===== src/rtl/neo_strand_monitor.sv =====
// Decodes a NeoPixel serial strand back into 24-bit GRB pixel words, reporting
// per-pixel results, frame boundaries (reset gaps) and pulse-width protocol errors.
module neo_strand_monitor #(
    parameter int NUM_PIXELS = 8,
    parameter int BIT_THRESH = 26,
    parameter int MIN_HIGH   = 5,
    parameter int MAX_HIGH   = 60,
    parameter int RESET_LOW  = 2500
) (
    input  logic                          clock,
    input  logic                          reset,
    input  logic                          neo_data,
    output logic                          pixel_valid,
    output logic [23:0]                   pixel_grb,
    output logic [$clog2(NUM_PIXELS)-1:0] pixel_num,
    output logic                          frame_done,
    output logic [$clog2(NUM_PIXELS):0]   frame_pixels,
    output logic                          frame_error,
    output logic                          overflow
);

    localparam int PW = $clog2(NUM_PIXELS);
    localparam int HW = $clog2(MAX_HIGH + 2);
    localparam int LW = $clog2(RESET_LOW + 1);

    localparam logic [HW-1:0] BIT_T   = HW'(BIT_THRESH);
    localparam logic [HW-1:0] MIN_T   = HW'(MIN_HIGH);
    localparam logic [HW-1:0] MAX_T   = HW'(MAX_HIGH);
    localparam logic [HW-1:0] HI_SAT  = HW'(MAX_HIGH + 1);
    localparam logic [LW-1:0] GAP_END = LW'(RESET_LOW - 1);
    localparam logic [PW:0]   PIX_MAX = (PW + 1)'(NUM_PIXELS);

    typedef enum logic [1:0] {WAIT_GAP, IDLE, HIGH, LOW} state_t;

    state_t         state;
    logic           sync1;
    logic           d_s;
    logic           d_prev;
    logic [HW-1:0]  hi_cnt;
    logic [LW-1:0]  lo_cnt;
    logic [4:0]     bit_cnt;
    logic [PW:0]    pix_cnt;
    logic [22:0]    shift_reg;

    logic           rise;
    logic           fall;
    logic           bit_val;
    logic [23:0]    new_word;

    assign rise     = d_s & ~d_prev;
    assign fall     = ~d_s & d_prev;
    assign bit_val  = (hi_cnt >= BIT_T);
    assign new_word = {shift_reg, bit_val};

    always_ff @(posedge clock or posedge reset) begin
        if (reset) begin
            state        <= WAIT_GAP;
            sync1        <= 1'b0;
            d_s          <= 1'b0;
            d_prev       <= 1'b0;
            hi_cnt       <= '0;
            lo_cnt       <= '0;
            bit_cnt      <= '0;
            pix_cnt      <= '0;
            shift_reg    <= '0;
            pixel_valid  <= 1'b0;
            pixel_grb    <= '0;
            pixel_num    <= '0;
            frame_done   <= 1'b0;
            frame_pixels <= '0;
            frame_error  <= 1'b0;
            overflow     <= 1'b0;
        end else begin
            sync1       <= neo_data;
            d_s         <= sync1;
            d_prev      <= d_s;
            pixel_valid <= 1'b0;
            frame_done  <= 1'b0;

            case (state)
                // Ignore the line until a full reset gap has been observed.
                WAIT_GAP: begin
                    if (d_s) begin
                        lo_cnt <= '0;
                    end else if (lo_cnt == GAP_END) begin
                        lo_cnt <= '0;
                        state  <= IDLE;
                    end else begin
                        lo_cnt <= lo_cnt + 1'b1;
                    end
                end

                IDLE: begin
                    if (rise) begin
                        hi_cnt      <= HW'(1);
                        bit_cnt     <= '0;
                        pix_cnt     <= '0;
                        frame_error <= 1'b0;
                        overflow    <= 1'b0;
                        state       <= HIGH;
                    end
                end

                HIGH: begin
                    if (fall) begin
                        lo_cnt <= LW'(1);
                        if (hi_cnt < MIN_T || hi_cnt > MAX_T) begin
                            frame_error <= 1'b1;
                            bit_cnt     <= '0;
                            state       <= WAIT_GAP;
                        end else begin
                            shift_reg <= new_word[22:0];
                            state     <= LOW;
                            if (bit_cnt == 5'd23) begin
                                bit_cnt <= '0;
                                if (pix_cnt == PIX_MAX) begin
                                    overflow <= 1'b1;
                                end else begin
                                    pixel_valid <= 1'b1;
                                    pixel_grb   <= new_word;
                                    pixel_num   <= pix_cnt[PW-1:0];
                                    pix_cnt     <= pix_cnt + 1'b1;
                                end
                            end else begin
                                bit_cnt <= bit_cnt + 1'b1;
                            end
                        end
                    end else if (hi_cnt != HI_SAT) begin
                        hi_cnt <= hi_cnt + 1'b1;
                    end
                end

                // Low time inside a frame is unchecked; only the reset gap ends it.
                LOW: begin
                    if (rise) begin
                        hi_cnt <= HW'(1);
                        state  <= HIGH;
                    end else if (lo_cnt == GAP_END) begin
                        frame_done   <= 1'b1;
                        frame_pixels <= pix_cnt;
                        if (bit_cnt != 5'd0) begin
                            frame_error <= 1'b1;
                        end
                        lo_cnt <= '0;
                        state  <= IDLE;
                    end else begin
                        lo_cnt <= lo_cnt + 1'b1;
                    end
                end

                default: state <= WAIT_GAP;
            endcase
        end
    end

endmodule


===== config.mk =====
export PLATFORM = ihp-sg13g2
export DESIGN_NAME = neo_strand_monitor
export DESIGN_NICKNAME = d
export VERILOG_FILES = /design/src/rtl/neo_strand_monitor.sv
export SDC_FILE = /design/constraint.sdc
export NUM_CORES = 1
export LEC_CHECK = 0
export ABC_AREA = 1
export BUFFER_PORTS_ARGS = -buffer_cell sg13g2_buf_2
export CAP_MARGIN = 10
export CELL_PAD_IN_SITES_DETAIL_PLACEMENT = 0
export CELL_PAD_IN_SITES_GLOBAL_PLACEMENT = 1
export CORE_MARGIN = 20
export CORE_UTILIZATION = 47
export CTS_CLUSTER_SIZE = 5
export DETAILED_ROUTE_END_ITERATION = 8
export GPL_ROUTABILITY_DRIVEN = 0
export HOLD_SLACK_MARGIN = 0.06
export PLACE_DENSITY = 0.83
export SLEW_MARGIN = 20
export SYNTH_ARGS = -nofsm -noshare
export SYNTH_HDL_FRONTEND = slang
export SYNTH_SLANG_ARGS = --single-unit

===== constraint.sdc =====
create_clock -name clock -period 2.1 [get_ports clock]
set_input_delay 0.105 -clock clock [delete_from_list [all_inputs] [get_ports clock]]
set_output_delay 0.105 -clock clock [all_outputs]
set_load 0.05 [all_outputs]

[Word-level counts from Yosys, hierarchy flattened]
Cells that the tools add are included.
Operators by class
  add/subtract/negate cells: 4
  $lt $le $gt $ge: 3
  eq/ne operators: 21
  multiplexer cells: 47
  bitwise operators: 7
  reductions and logical operators: 18
Operator list (count)
  12-bit 2-to-1 mux: 4
  12-bit case mux with 3 select lines: 1
  2-bit != test, second input constant: 13
  4-bit 2-to-1 mux: 5
  5-bit 2-to-1 mux: 4
  1-bit 2-to-1 mux: 18
  6-bit 2-to-1 mux: 3
  3-bit AND reduction: 5
  12-bit by 1-bit adder with 12-bit output, second input constant: 1
  12-bit == test, second input constant: 1
  2-bit 2-to-1 mux: 6
  6-bit case mux with 2 select lines: 1
  6-bit AND reduction: 2
  5-bit case mux with 2 select lines: 1
  2-bit case mux with 4 select lines: 1
  4-bit case mux with 2 select lines: 1
  7-bit AND reduction: 1
  6-bit by 1-bit adder with 6-bit output, second input constant: 1
  6-bit by 5-bit >= comparator with 1-bit output, second input constant: 1
  6-bit greater-than comparator, second input constant: 1
  6-bit by 3-bit < comparator with 1-bit output, second input constant: 1
  6-bit != test, second input constant: 1
  3-bit nonzero test: 2
  5-bit by 1-bit adder with 5-bit output, second input constant: 1
  other kinds (17): 24
Word-level totals
  register bits: 90
  input port bits: 3
  output and inout bits: 35
  logic and storage cells: 116

[Longest topological paths before layout]
Gate-level depths: netlist (run 1).
  depth in word-level cells: 6
  depth in mapped cells: 11
  gate-level depth less buffers: 10

[Worst setup path before layout (run 1)]
OpenSTA, ideal clock, no wires.
  path type: register -> register
  start point: reg state[1]
  end point: reg pixel_grb[10]
  setup time: 0.122 ns
  arrival time: 0.898 ns
  required time: 1.978 ns
  path slack: 1.081 ns
  stages on the path, launching flop included: 10
  buffers on the path: 2
  period minus slack after synthesis: 1.019 ns
  path through: dfrbpq_1 > inv_2 > nor2_2 > nand2_1 > nor2_1 > nand2_2 > buf_8 > buf_8 > nand2_1 > o21ai_1
Between the ends
  word-level cells in the longest chain between the ends: 2
Ends and longest elaborated chain
  start, declared: line 35  | state_t state;
  start signal, assigned: line 57  | state <= WAIT_GAP;
  start signal, assigned: line 87  | state <= IDLE;
  start signal, assigned: line 100  | state <= HIGH;
  2-bit == test: line 80  | case (state)
  5-bit AND reduction (no source line)
  end signal, assigned: line 120  | pixel_grb <= new_word;
  end, declared: line 14  | output logic [23:0] pixel_grb,
No other way between the ends.
A chain may end at the register's enable or synchronous reset.

[Worst setup path after layout (run 1)]
Ends and elaborated chain as after synthesis.

==> results of run 1 <==
stage by stage:
step	power (W)	setup slack (ns)
after floorplan	0.00238	0.232
after global placement	0.00239	0.741
after detailed placement	0.00239	0.673
after CTS	0.00339	0.662
after global routing	0.00346	0.534
final	0.00337	0.656
logic make-up (layout without fill, tap and decap cells):
group           count (synthesis)  count (layout)
compound gates                 88              88
buf+inv                        81             162
flops                          90              90
mux                             3               3
simple gates                  198             198
worst max-delay path, stage by stage (launching register included):
cell and delay [ns]:
dfrbpq_1 0.23, inv_2 0.04, nor2_2 0.06, buf_1 0.17
nand2_1 0.13, nor2_1 0.09, nand2_2 0.09, buf_1 0.13
buf_1 0.12, buf_1 0.13, o21ai_1 0.11
per-layer routing:
metal	part of all wire, %	up-vias
Metal3	41	45
Metal5	0.0088	-
Metal4	1.7	2
Metal2	57	1335
Metal1	-	1694
cell type report:
class / count / share of cell area [%]
clock buffers: 17 / 4.72
multi-input cells: 289 / 29.9
flip-flops and latches: 90 / 53.0
repair buffers: 70 / 7.09
inverters: 69 / 4.80
clock inverters: 6 / 0.393
power breakdown:
group / switching [W] / internal [W]
Combinational: 0.0000326 / 0.0000117
Clock: 0.000416 / 0.000583
Sequential: 0.00000329 / 0.00232
Total: 0.000452 / 0.00291
timing repair:
action,in CTS,in global routing
hold buffers,1,0
resized for setup,0,0
hold endpoints to repair,1,0
worst max-delay path by stage:
stage	startpoint	endpoint	slack (ns)
finish	state[1]	pixel_grb[10]	0.66
global route	state[1]	pixel_grb[10]	0.53
CTS	state[1]	pixel_grb[10]	0.66
detailed placement	state[1]	pixel_grb[10]	0.67
global placement	state[1]	pixel_grb[9]	0.74
floorplan	reset	bit_cnt[0]	0.23
cells in the final DEF, fill, tap and decap left out:
cell type,n
and2_1,3
a21o_1,2
inv_4,3
a21oi_2,1
nand2_1,98
nor2_1,35
buf_8,16
buf_2,40
buf_4,1
o21ai_1,68
buf_1,29
nor2_2,6
nor3_1,5
nor3_2,2
inv_2,4
and3_1,1
nand2_2,17
nand2b_1,1
a21oi_1,16
inv_1,68
dfrbpq_1,90
nor2b_2,1
nor2b_1,4
mux2_1,3
nand3_1,23
nand4_1,2
dlygate4sd3_1,1
a22oi_1,1
==> summary.txt, run 1 <==
Outcome
  • Outcome: finished, violations left
  • Failing checks: max-fanout violations

Place
  • Cell Area, Placed: 7870 sq um
  • PortBufs: 37
  • Placed Cells: 517
  • Post-DP HPWL: 8.83 mm

Logic synthesis
  • Syn Inst Count: 460
  • Post-synthesis mux area share: 0.713%
  • Ys flop type: dfrbpq_1
  • Synth unique cells: 26
  • Mapped Area: 7640 sq um
  • Net count after synthesis: 463
  • Synth warn: 1
  • Register area share after synthesis: 57.7%
  • Mean Syn Cell Area: 16.6 sq um
  • Area leader, netlist: dfrbpq_1
  • Share of the synthesized area in the top cell type: 57.7%
  • Post-synthesis simple-gate area fraction: 21.2%
  • Number of synthesized register bits: 90
  • Largest family of logic cells by synthesized area: simple AND/OR/NAND/NOR gates
  • Xor/xnor share of the synthesized area: 0%
  • Area contributors post-synth: dfrbpq_1, nand2_1, o21ai_1
  • Compound-Gate Fraction of Synth Area: 10.6%
  • Count leader, synth: nand2_1
  • Top cells by count, synth: nand2_1, dfrbpq_1, o21ai_1, inv_1, nor2_1

Worst setup path
  • Required arrival time at the worst endpoint: 2.30 ns
  • Worst path arrival time: 1.64 ns
  • Crit. End Element: register
  • R2R cell count: 10
  • CP Launch Type: register
  • Register-to-register setup slack: 0.66 ns
  • Max FO, Critical Path: 8
  • Setup Crit Path Kind: reg -> reg
  • RR Startpoint: state[1]
  • End of the worst register-to-register path: pixel_grb[10]

Cells and area
  • # fillers: 898
  • Nets: 540
  • Final Instance Area: 8310 sq um
  • Synthesis-to-finish area growth: 8.84%
  • Multi-input logic area: 2490 sq um
  • Share of layout cells above drive strength 1: 16.8%
  • Storage element area: 4410 sq um
  • Finished Core Util: 52.4%
  • N_diodes: 0
  • Largest register FFs: 24
  • Final Non-Filler Cells: 541

Floorplan
  • Die H: 167 um
  • # Taps: 0
  • Row Count: 33
  • Initial Util: 48.1%
  • Placeable Area: 15900 sq um
  • Die X: 167 um
  • Io pins: 38
  • Die area: 28000 sq um

Worst hold path
  • Hold WC Path Type: in -> async

CTS
  • CTS max path bufs: 2
  • # H-tree levels: 4
  • Total CTS buffers: 17
  • Clk Tree Root Cell: buf_4
  • Setup Fix Bufs, Post-CTS: 0
  • Worst-Skew Late Latency: 0.34 ns
  • Clk sinks: 90
  • Reg clk slew, reported paths: 0.03 ns
  • CTS tree: done

Timing
  • Clk_skew: 0.00761 ns
  • Setup TNS: 0 ns
  • F_max: 0.693 GHz
  • Worst-Margin Slew: 0.349 ns
  • RSZ-0062 raised after global routing: no
  • WHS: 0.0728 ns
  • Rel. slew slack: 86.1%
  • Final Hold Viols: 0
  • Slew Limit Fails: 0
  • Final period utilization: 68.8%
  • Final setup violation count: 0
  • Pins over their fanout limit: 1
  • Final min period: 1.44 ns

GRT
  • Gr ovfl total: 0
  • Layer with the highest usage: Metal2
  • Vias in the first global route: 3198
  • Largest net degree at the start of global routing: 17
  • First-pass GRT wire length: 18.7 mm
  • GRT Metal4 Usage: 0%
  • Initial antenna violation count: 0
  • GR Util Metal2: 14.9%
  • Global Route Metal3 Usage: 8.63%
  • Gr usage total: 5.70%

Pwr
  • Leakage: 511 nW
  • Pwr dens: 405 nW/um^2
  • Worst vdd ir: 0.0114 V

Detailed routing
  • First-pass DRT Iterations: 4
  • DR vias/cell: 5.69
  • DRC Markers: 0
  • Detailed Route WL: 11.4 mm
  • Metal3 routed wirelength: 4.70 mm
  • Avg WL per Cell: 21.0 um
  • Via count: 3076
  • Metal4 WL post-DR: 191 um
  • DRT iter0 DRCs: 170
  • Number of routed nets with antenna violations: 0
  • Metal2 wire length: 6.49 mm

Job
  • Max Cap Viol: 0
(Power assumes the default switching activity.)
==> run 2, diff against run 1 <==
--- a/config.mk
+++ b/config.mk
@@ -5,18 +5,18 @@
 export SDC_FILE = /design/constraint.sdc
 export NUM_CORES = 1
 export LEC_CHECK = 0
-export ABC_AREA = 1
+export ABC_AREA = 0
 export BUFFER_PORTS_ARGS = -buffer_cell sg13g2_buf_2
 export CAP_MARGIN = 10
 export CELL_PAD_IN_SITES_DETAIL_PLACEMENT = 0
 export CELL_PAD_IN_SITES_GLOBAL_PLACEMENT = 1
 export CORE_MARGIN = 20
-export CORE_UTILIZATION = 47
+export CORE_UTILIZATION = 44
 export CTS_CLUSTER_SIZE = 5
 export DETAILED_ROUTE_END_ITERATION = 8
 export GPL_ROUTABILITY_DRIVEN = 0
 export HOLD_SLACK_MARGIN = 0.06
-export PLACE_DENSITY = 0.83
+export PLACE_DENSITY = 0.79
 export SLEW_MARGIN = 20
 export SYNTH_ARGS = -nofsm -noshare
 export SYNTH_HDL_FRONTEND = slang
==> constraint.sdc (replaced) <==
create_clock -name clock -period 1.3 [get_ports clock]
set_input_delay 0.065 -clock clock [delete_from_list [all_inputs] [get_ports clock]]
set_output_delay 0.065 -clock clock [all_outputs]
set_load 0.05 [all_outputs]
==> summary.txt, run 2 <==
Outcome
  • Outcome: finished, violations left
  • Failing checks: max-fanout violations

Cells and area
  • Synthesis-to-finish area growth: 15.3%
  • Final Instance Area: 8280 sq um
  • Largest register FFs: 24
  • # fillers: 853
  • N_diodes: 0
  • Nets: 433
  • Most frequent cells in the layout: dfrbpq_1, mux2_1, buf_2
  • Commonest non-fill, non-tap cell in the layout: dfrbpq_1
  • Share of layout cells above drive strength 1: 18.0%
  • Finished Core Util: 52.2%

Detailed routing
  • DRT iter0 DRCs: 86
  • DR vias/cell: 5.89
  • DRC Markers: 0
  • Detailed Route WL: 10.7 mm
  • Via count: 2557
  • Metal2 wire length: 5.90 mm
  • Avg WL per Cell: 24.7 um
  • First-pass DRT Iterations: 4
  • Number of routed nets with antenna violations: 0
  • Metal3 routed wirelength: 4.77 mm
  • Metal4 WL post-DR: 40 um

Floorplan
  • Die H: 168 um
  • Die area: 28100 sq um
  • Placeable Area: 15900 sq um
  • Row Count: 33
  • Io pins: 38
  • Initial Util: 45.3%
  • Die X: 168 um
  • # Taps: 0

Worst setup path
  • Max FO, Critical Path: 6
  • End of the worst register-to-register path: pix_cnt[3]
  • Setup Crit Path Kind: reg -> reg
  • Crit. End Element: register
  • CP Launch Type: register
  • Required arrival time at the worst endpoint: 1.51 ns
  • R2R cell count: 6
  • End of the critical path: pix_cnt[3]
  • Register-to-register setup slack: 0.07 ns
  • RR Startpoint: bit_cnt[2]
  • Critical path origin: bit_cnt[2]
  • Worst path arrival time: 1.43 ns

Place
  • Pre-CTS setup slack: 0.0419 ns
  • PortBufs: 37
  • Post-DP HPWL: 7.97 mm
  • Cell Area, Placed: 7770 sq um

Timing
  • F_max: 0.816 GHz
  • Pins over their fanout limit: 1
  • WHS: 0.193 ns
  • RSZ-0062 raised after global routing: yes
  • Final period utilization: 94.3%
  • Final min period: 1.23 ns
  • Clk_skew: 0.00372 ns
  • Final Hold Viols: 0
  • Slew Limit Fails: 0
  • Rel. slew slack: 89.4%
  • Setup slack after layout: 0.0747 ns
  • Final setup violation count: 0
  • Worst-Margin Slew: 0.265 ns

Pwr
  • Leakage: 524 nW
  • Clk pwr share: 28.9%
  • Sw Pwr: 0.000808 W
  • Pwr Total: 0.00561 W
  • Sequential power share: 68.1%
  • Pwr dens: 677 nW/um^2
  • Combinational Power Share: 2.9%
  • Internal power: 0.00480 W
  • Switching Fraction: 14.4%
  • Worst vdd ir: 0.00837 V

Worst hold path
  • Hold WC Path Type: in -> reg

Logic synthesis
  • Syn Inst Count: 332
  • Area leader, netlist: dfrbpq_1
  • Register area share after synthesis: 61.4%
  • Mean Syn Cell Area: 21.6 sq um
  • Xor/xnor share of the synthesized area: 2.42%
  • Top cells by count, synth: dfrbpq_1, mux2_1, nor2_1, o21ai_1, nand2_1
  • Post-synthesis mux area share: 14.2%
  • Number of synthesized register bits: 90
  • Net count after synthesis: 335
  • Share of the synthesized area in the top cell type: 61.4%
  • Post-synthesis simple-gate area fraction: 12.0%
  • Compound-Gate Fraction of Synth Area: 6.74%
  • Area contributors post-synth: dfrbpq_1, mux2_1, o21ai_1
  • Ys flop type: dfrbpq_1
  • Synth warn: 1
  • Largest family of logic cells by synthesized area: multiplexers
  • Synth unique cells: 32
  • Count leader, synth: dfrbpq_1
  • Mapped Area: 7180 sq um

CTS
  • Clk sinks: 90
  • Reg clk slew, reported paths: 0.04 ns
  • CTS max path bufs: 2
  • Clk Tree Root Cell: buf_4
  • CTS tree: done
  • Worst-Skew Late Latency: 0.33 ns
  • Total CTS buffers: 17
  • # H-tree levels: 4

GRT
  • Vias in the first global route: 2743
  • First-pass GRT wire length: 17.4 mm
  • Largest net degree at the start of global routing: 17
  • Gr ovfl total: 0
  • Initial antenna violation count: 0
  • Gr usage total: 5.36%

Job
  • Max Cap Viol: 0
[run 2: per-stage QoR]
stage          setup TNS (ns)  std cells
3_5_place_dp                0        406
4_1_cts                     0        431
6_report                    0        434
5_1_grt               -0.0282        434
3_3_place_gp                0        406
2_1_floorplan               0        332
[run 2: worst min-delay path by stage]
| stage | from | slack [ns] | to | cells past startpoint |
|---|---|---|---|---|
| after CTS | neo_data | 0.18 | sync1 | 2 |
| after detailed placement | neo_data | 0.16 | sync1 | 1 |
| after floorplan | neo_data | 0.1 | sync1 | 0 |
| final | neo_data | 0.19 | sync1 | 2 |
| after global routing | neo_data | 0.17 | sync1 | 2 |
| after global placement | neo_data | 0.16 | sync1 | 1 |
[run 2: critical path: stages, from the launching register on]
cell,delay (ns)
dfrbpq_1,0.21
nand3_1,0.16
nor3_2,0.14
nand4_1,0.15
a21o_1,0.21
or3_1,0.15
a21oi_1,0.07
[run 2: what timing repair did]
action,in CTS,in global routing
setup buffers,0,3
hold buffers,2,0
setup endpoints to repair,0,25
hold endpoints to repair,3,0
resized for setup,0,9
[run 2: power groups by stage]
| stage | Clock, W | Combinational, W | Sequential [W] |
|---|---|---|---|
| finish | 0.00162 | 0.000163 | 0.00382 |
| global route | 0.00177 | 0.000179 | 0.00382 |
| CTS | 0.00168 | 0.000163 | 0.00382 |
| detailed placement | 0 | 0.000158 | 0.00386 |
| global placement | 0 | 0.000154 | 0.00386 |
| floorplan | 0 | 0.000116 | 0.00385 |
[run 2: metal layers]
metal | track usage [%] | vias to the layer above | share of wire, %
Metal2 | 13.2 | 1127 | 55
Metal1 | - | 1418 | -
Metal3 | 8.78 | 12 | 45
Metal4 | 0 | 0 | 0.37
Metal5 | 0 | - | 0
[run 2: cells by family after synthesis]
family                    count (synthesis)
buffers and inverters                    25
xor gates and xnor gates                 12
muxes                                    55
AOI/OAI and AO/OA                        51
DFF                                      90
and+or+nand+nor                          99
[run 2: layout make-up]
type	count	area, sq um	share of cell area, %
clock inverters	6	32.7	0.394
inverters	14	78.0	0.942
clock buffers	17	392	4.73
flip-flops and latches	90	4410	53.3
multi-input cells	217	2570	31.0
repair buffers	90	802	9.68
==> run 3, diff against run 2 <==
--- a/config.mk
+++ b/config.mk
@@ -11,12 +11,11 @@
 export CELL_PAD_IN_SITES_DETAIL_PLACEMENT = 0
 export CELL_PAD_IN_SITES_GLOBAL_PLACEMENT = 1
 export CORE_MARGIN = 20
-export CORE_UTILIZATION = 44
+export CORE_UTILIZATION = 53
 export CTS_CLUSTER_SIZE = 5
 export DETAILED_ROUTE_END_ITERATION = 8
-export GPL_ROUTABILITY_DRIVEN = 0
 export HOLD_SLACK_MARGIN = 0.06
-export PLACE_DENSITY = 0.79
+export PLACE_DENSITY = 0.89
 export SLEW_MARGIN = 20
 export SYNTH_ARGS = -nofsm -noshare
 export SYNTH_HDL_FRONTEND = slang
==> constraint.sdc (replaced) <==
create_clock -name clock -period 1.5 [get_ports clock]
set_input_delay 0.075 -clock clock [delete_from_list [all_inputs] [get_ports clock]]
set_output_delay 0.075 -clock clock [all_outputs]
set_load 0.05 [all_outputs]
==> summary.txt, run 3 (synthesis results as in run 2) <==
Cells and area
  • Storage element area: 4410 sq um
  • Most frequent cells in the layout: dfrbpq_1, mux2_1, buf_2
  • Nets: 418
  • Share of layout cells above drive strength 1: 15.0%
  • Final Non-Filler Cells: 419
  • # fillers: 648
  • Finished Core Util: 61.4%
  • Synthesis-to-finish area growth: 12.7%
  • Largest register FFs: 24
  • Multi-input logic area: 2540 sq um
  • Commonest non-fill, non-tap cell in the layout: dfrbpq_1
  • N_diodes: 0

CTS
  • Total CTS buffers: 17
  • CTS tree: done
  • Setup Fix Bufs, Post-CTS: 0
  • Clk sinks: 90
  • Clk Tree Root Cell: buf_4
  • CTS max path bufs: 2
  • Worst-Skew Late Latency: 0.33 ns
  • # H-tree levels: 4
  • Reg clk slew, reported paths: 0.04 ns

Timing
  • Final setup violation count: 0
  • Rel. slew slack: 88.6%
  • Pins over their fanout limit: 1
  • Slew Limit Fails: 0
  • RSZ-0062 raised after global routing: no
  • Worst-Margin Slew: 0.286 ns
  • F_max: 0.715 GHz
  • Final period utilization: 93.2%
  • Final min period: 1.40 ns
  • Setup TNS: 0 ns
  • Clk_skew: 0.00610 ns
  • Final Hold Viols: 0

Worst setup path
  • Worst path arrival time: 1.61 ns
  • Required arrival time at the worst endpoint: 1.71 ns
  • CP peak stage delay: 0.24 ns
  • Crit. End Element: register
  • End of the worst register-to-register path: shift_reg[22]
  • Max FO, Critical Path: 8
  • Setup Crit Path Kind: reg -> reg
  • Crit path max-delay family: buffers and inverters
  • WP depth: 6
  • RR Startpoint: hi_cnt[1]
  • Buf/Inv on CP: 2
  • Slowest stage cell, crit path: dfrbpq_1
  • Cell Chain, Critical Path: o21ai_1 > mux2_2 > and3_2 > buf_1 > buf_2 > mux2_1
  • CP Launch Type: register
  • Register-to-register setup slack: 0.10 ns
  • R2R cell count: 6

GRT
  • Largest net degree at the start of global routing: 17
  • Gr ovfl total: 0
  • Gr usage total: 6.09%
  • First-pass GRT wire length: 16.9 mm
  • Vias in the first global route: 2706
  • Initial antenna violation count: 0

Floorplan
  • Die H: 156 um
  • Placeable Area: 13200 sq um
  • Initial Util: 54.5%
  • Die X: 156 um
  • Die area: 24500 sq um
  • # Taps: 0
  • Io pins: 38
  • Row Count: 30

Detailed routing
  • DRT iter0 DRCs: 88
  • Avg WL per Cell: 24.9 um
  • First-pass DRT Iterations: 4
  • Detailed Route WL: 10.4 mm
  • Via count: 2538
  • DRC Markers: 0
  • DR vias/cell: 6.06
  • Number of routed nets with antenna violations: 0

Pwr
  • Pwr dens: 599 nW/um^2
  • Leakage: 364 nW
  • Worst vdd ir: 0.0172 V
  • Pwr Total: 0.00484 W

Place
  • Placed Cells: 394
  • Post-DP HPWL: 7.99 mm
  • Gpl congestion: 0.461
  • PortBufs: 37

Outcome
  • Outcome: finished, violations left
  • Failing checks: max-fanout violations

Job
  • Max Cap Viol: 0

Worst hold path
  • Min-Delay Endpoint: d_s
  • Hold WC Path Type: reg -> reg
  • Hold Startpoint: sync1
  • Hold depth: 0
[run 3: cell types whose count changed in the layout (fill, tap and decap cells not counted), sizes merged]
| cell | before | now |
|---|---|---|
| buf | 105 | 90 |
[run 3: metrics by stage]
step / area (sq um) / setup WS [ns] / hold WS, ns
2_1_floorplan: 7190 / 0.323 / 0.107
3_3_place_gp: 7640 / 0.156 / 0.166
3_5_place_dp: 7640 / 0.111 / 0.167
4_1_cts: 8090 / 0.0989 / 0.192
5_1_grt: 8090 / 0.00183 / 0.174
6_report: 8090 / 0.101 / 0.195
[run 3: routing by layer]
metal   share of wire, %  up-vias  wire [um]  track usage [%]
Metal4               1.6        0        168           0.0950
Metal3                44       27       4600             9.66
Metal2                54     1121       5680             15.3
Metal1                 -     1390          -                -
Metal5                 0        -          0                0
[run 3: cell type report]
type                       instances  share of cell area, %
timing repair buffer              75                   7.87
clock buffer                      17                   4.84
inverter                          14                  0.964
sequential                        90                   54.5
clock inverter                     6                  0.404
multi-input combinational        217                   31.4
[run 3: worst max path at each step]
stage | startpoint | slack [ns] | to
global placement | hi_cnt[1] | 0.16 | shift_reg[20]
detailed placement | hi_cnt[1] | 0.11 | shift_reg[18]
floorplan | hi_cnt[0] | 0.32 | pixel_grb[10]
finish | hi_cnt[1] | 0.10 | shift_reg[22]
CTS | hi_cnt[1] | 0.1 | shift_reg[22]
global route | d_s | 0.002 | lo_cnt[5]
[run 3: worst reg2reg max path, stage by stage, from the launching register on]
cell and delay (ns):
dfrbpq_1 0.24, o21ai_1 0.09, mux2_2 0.18, and3_2 0.20
buf_1 0.20, buf_2 0.18, mux2_1 0.18
[run 3: report_power, final]
group          switching, W  total [W]  internal [W]
clock network      0.000578    0.00139      0.000815
logic             0.0000878   0.000142     0.0000541
registers         0.0000221    0.00331       0.00329
total              0.000688    0.00484       0.00416
[run 3: what timing repair did]
| item | 4_1_cts | 5_1_grt |
|---|---|---|
| gates resized for setup | 0 | 0 |
| endpoints found under the hold margin | 5 | 0 |
| hold buffers | 2 | 0 |
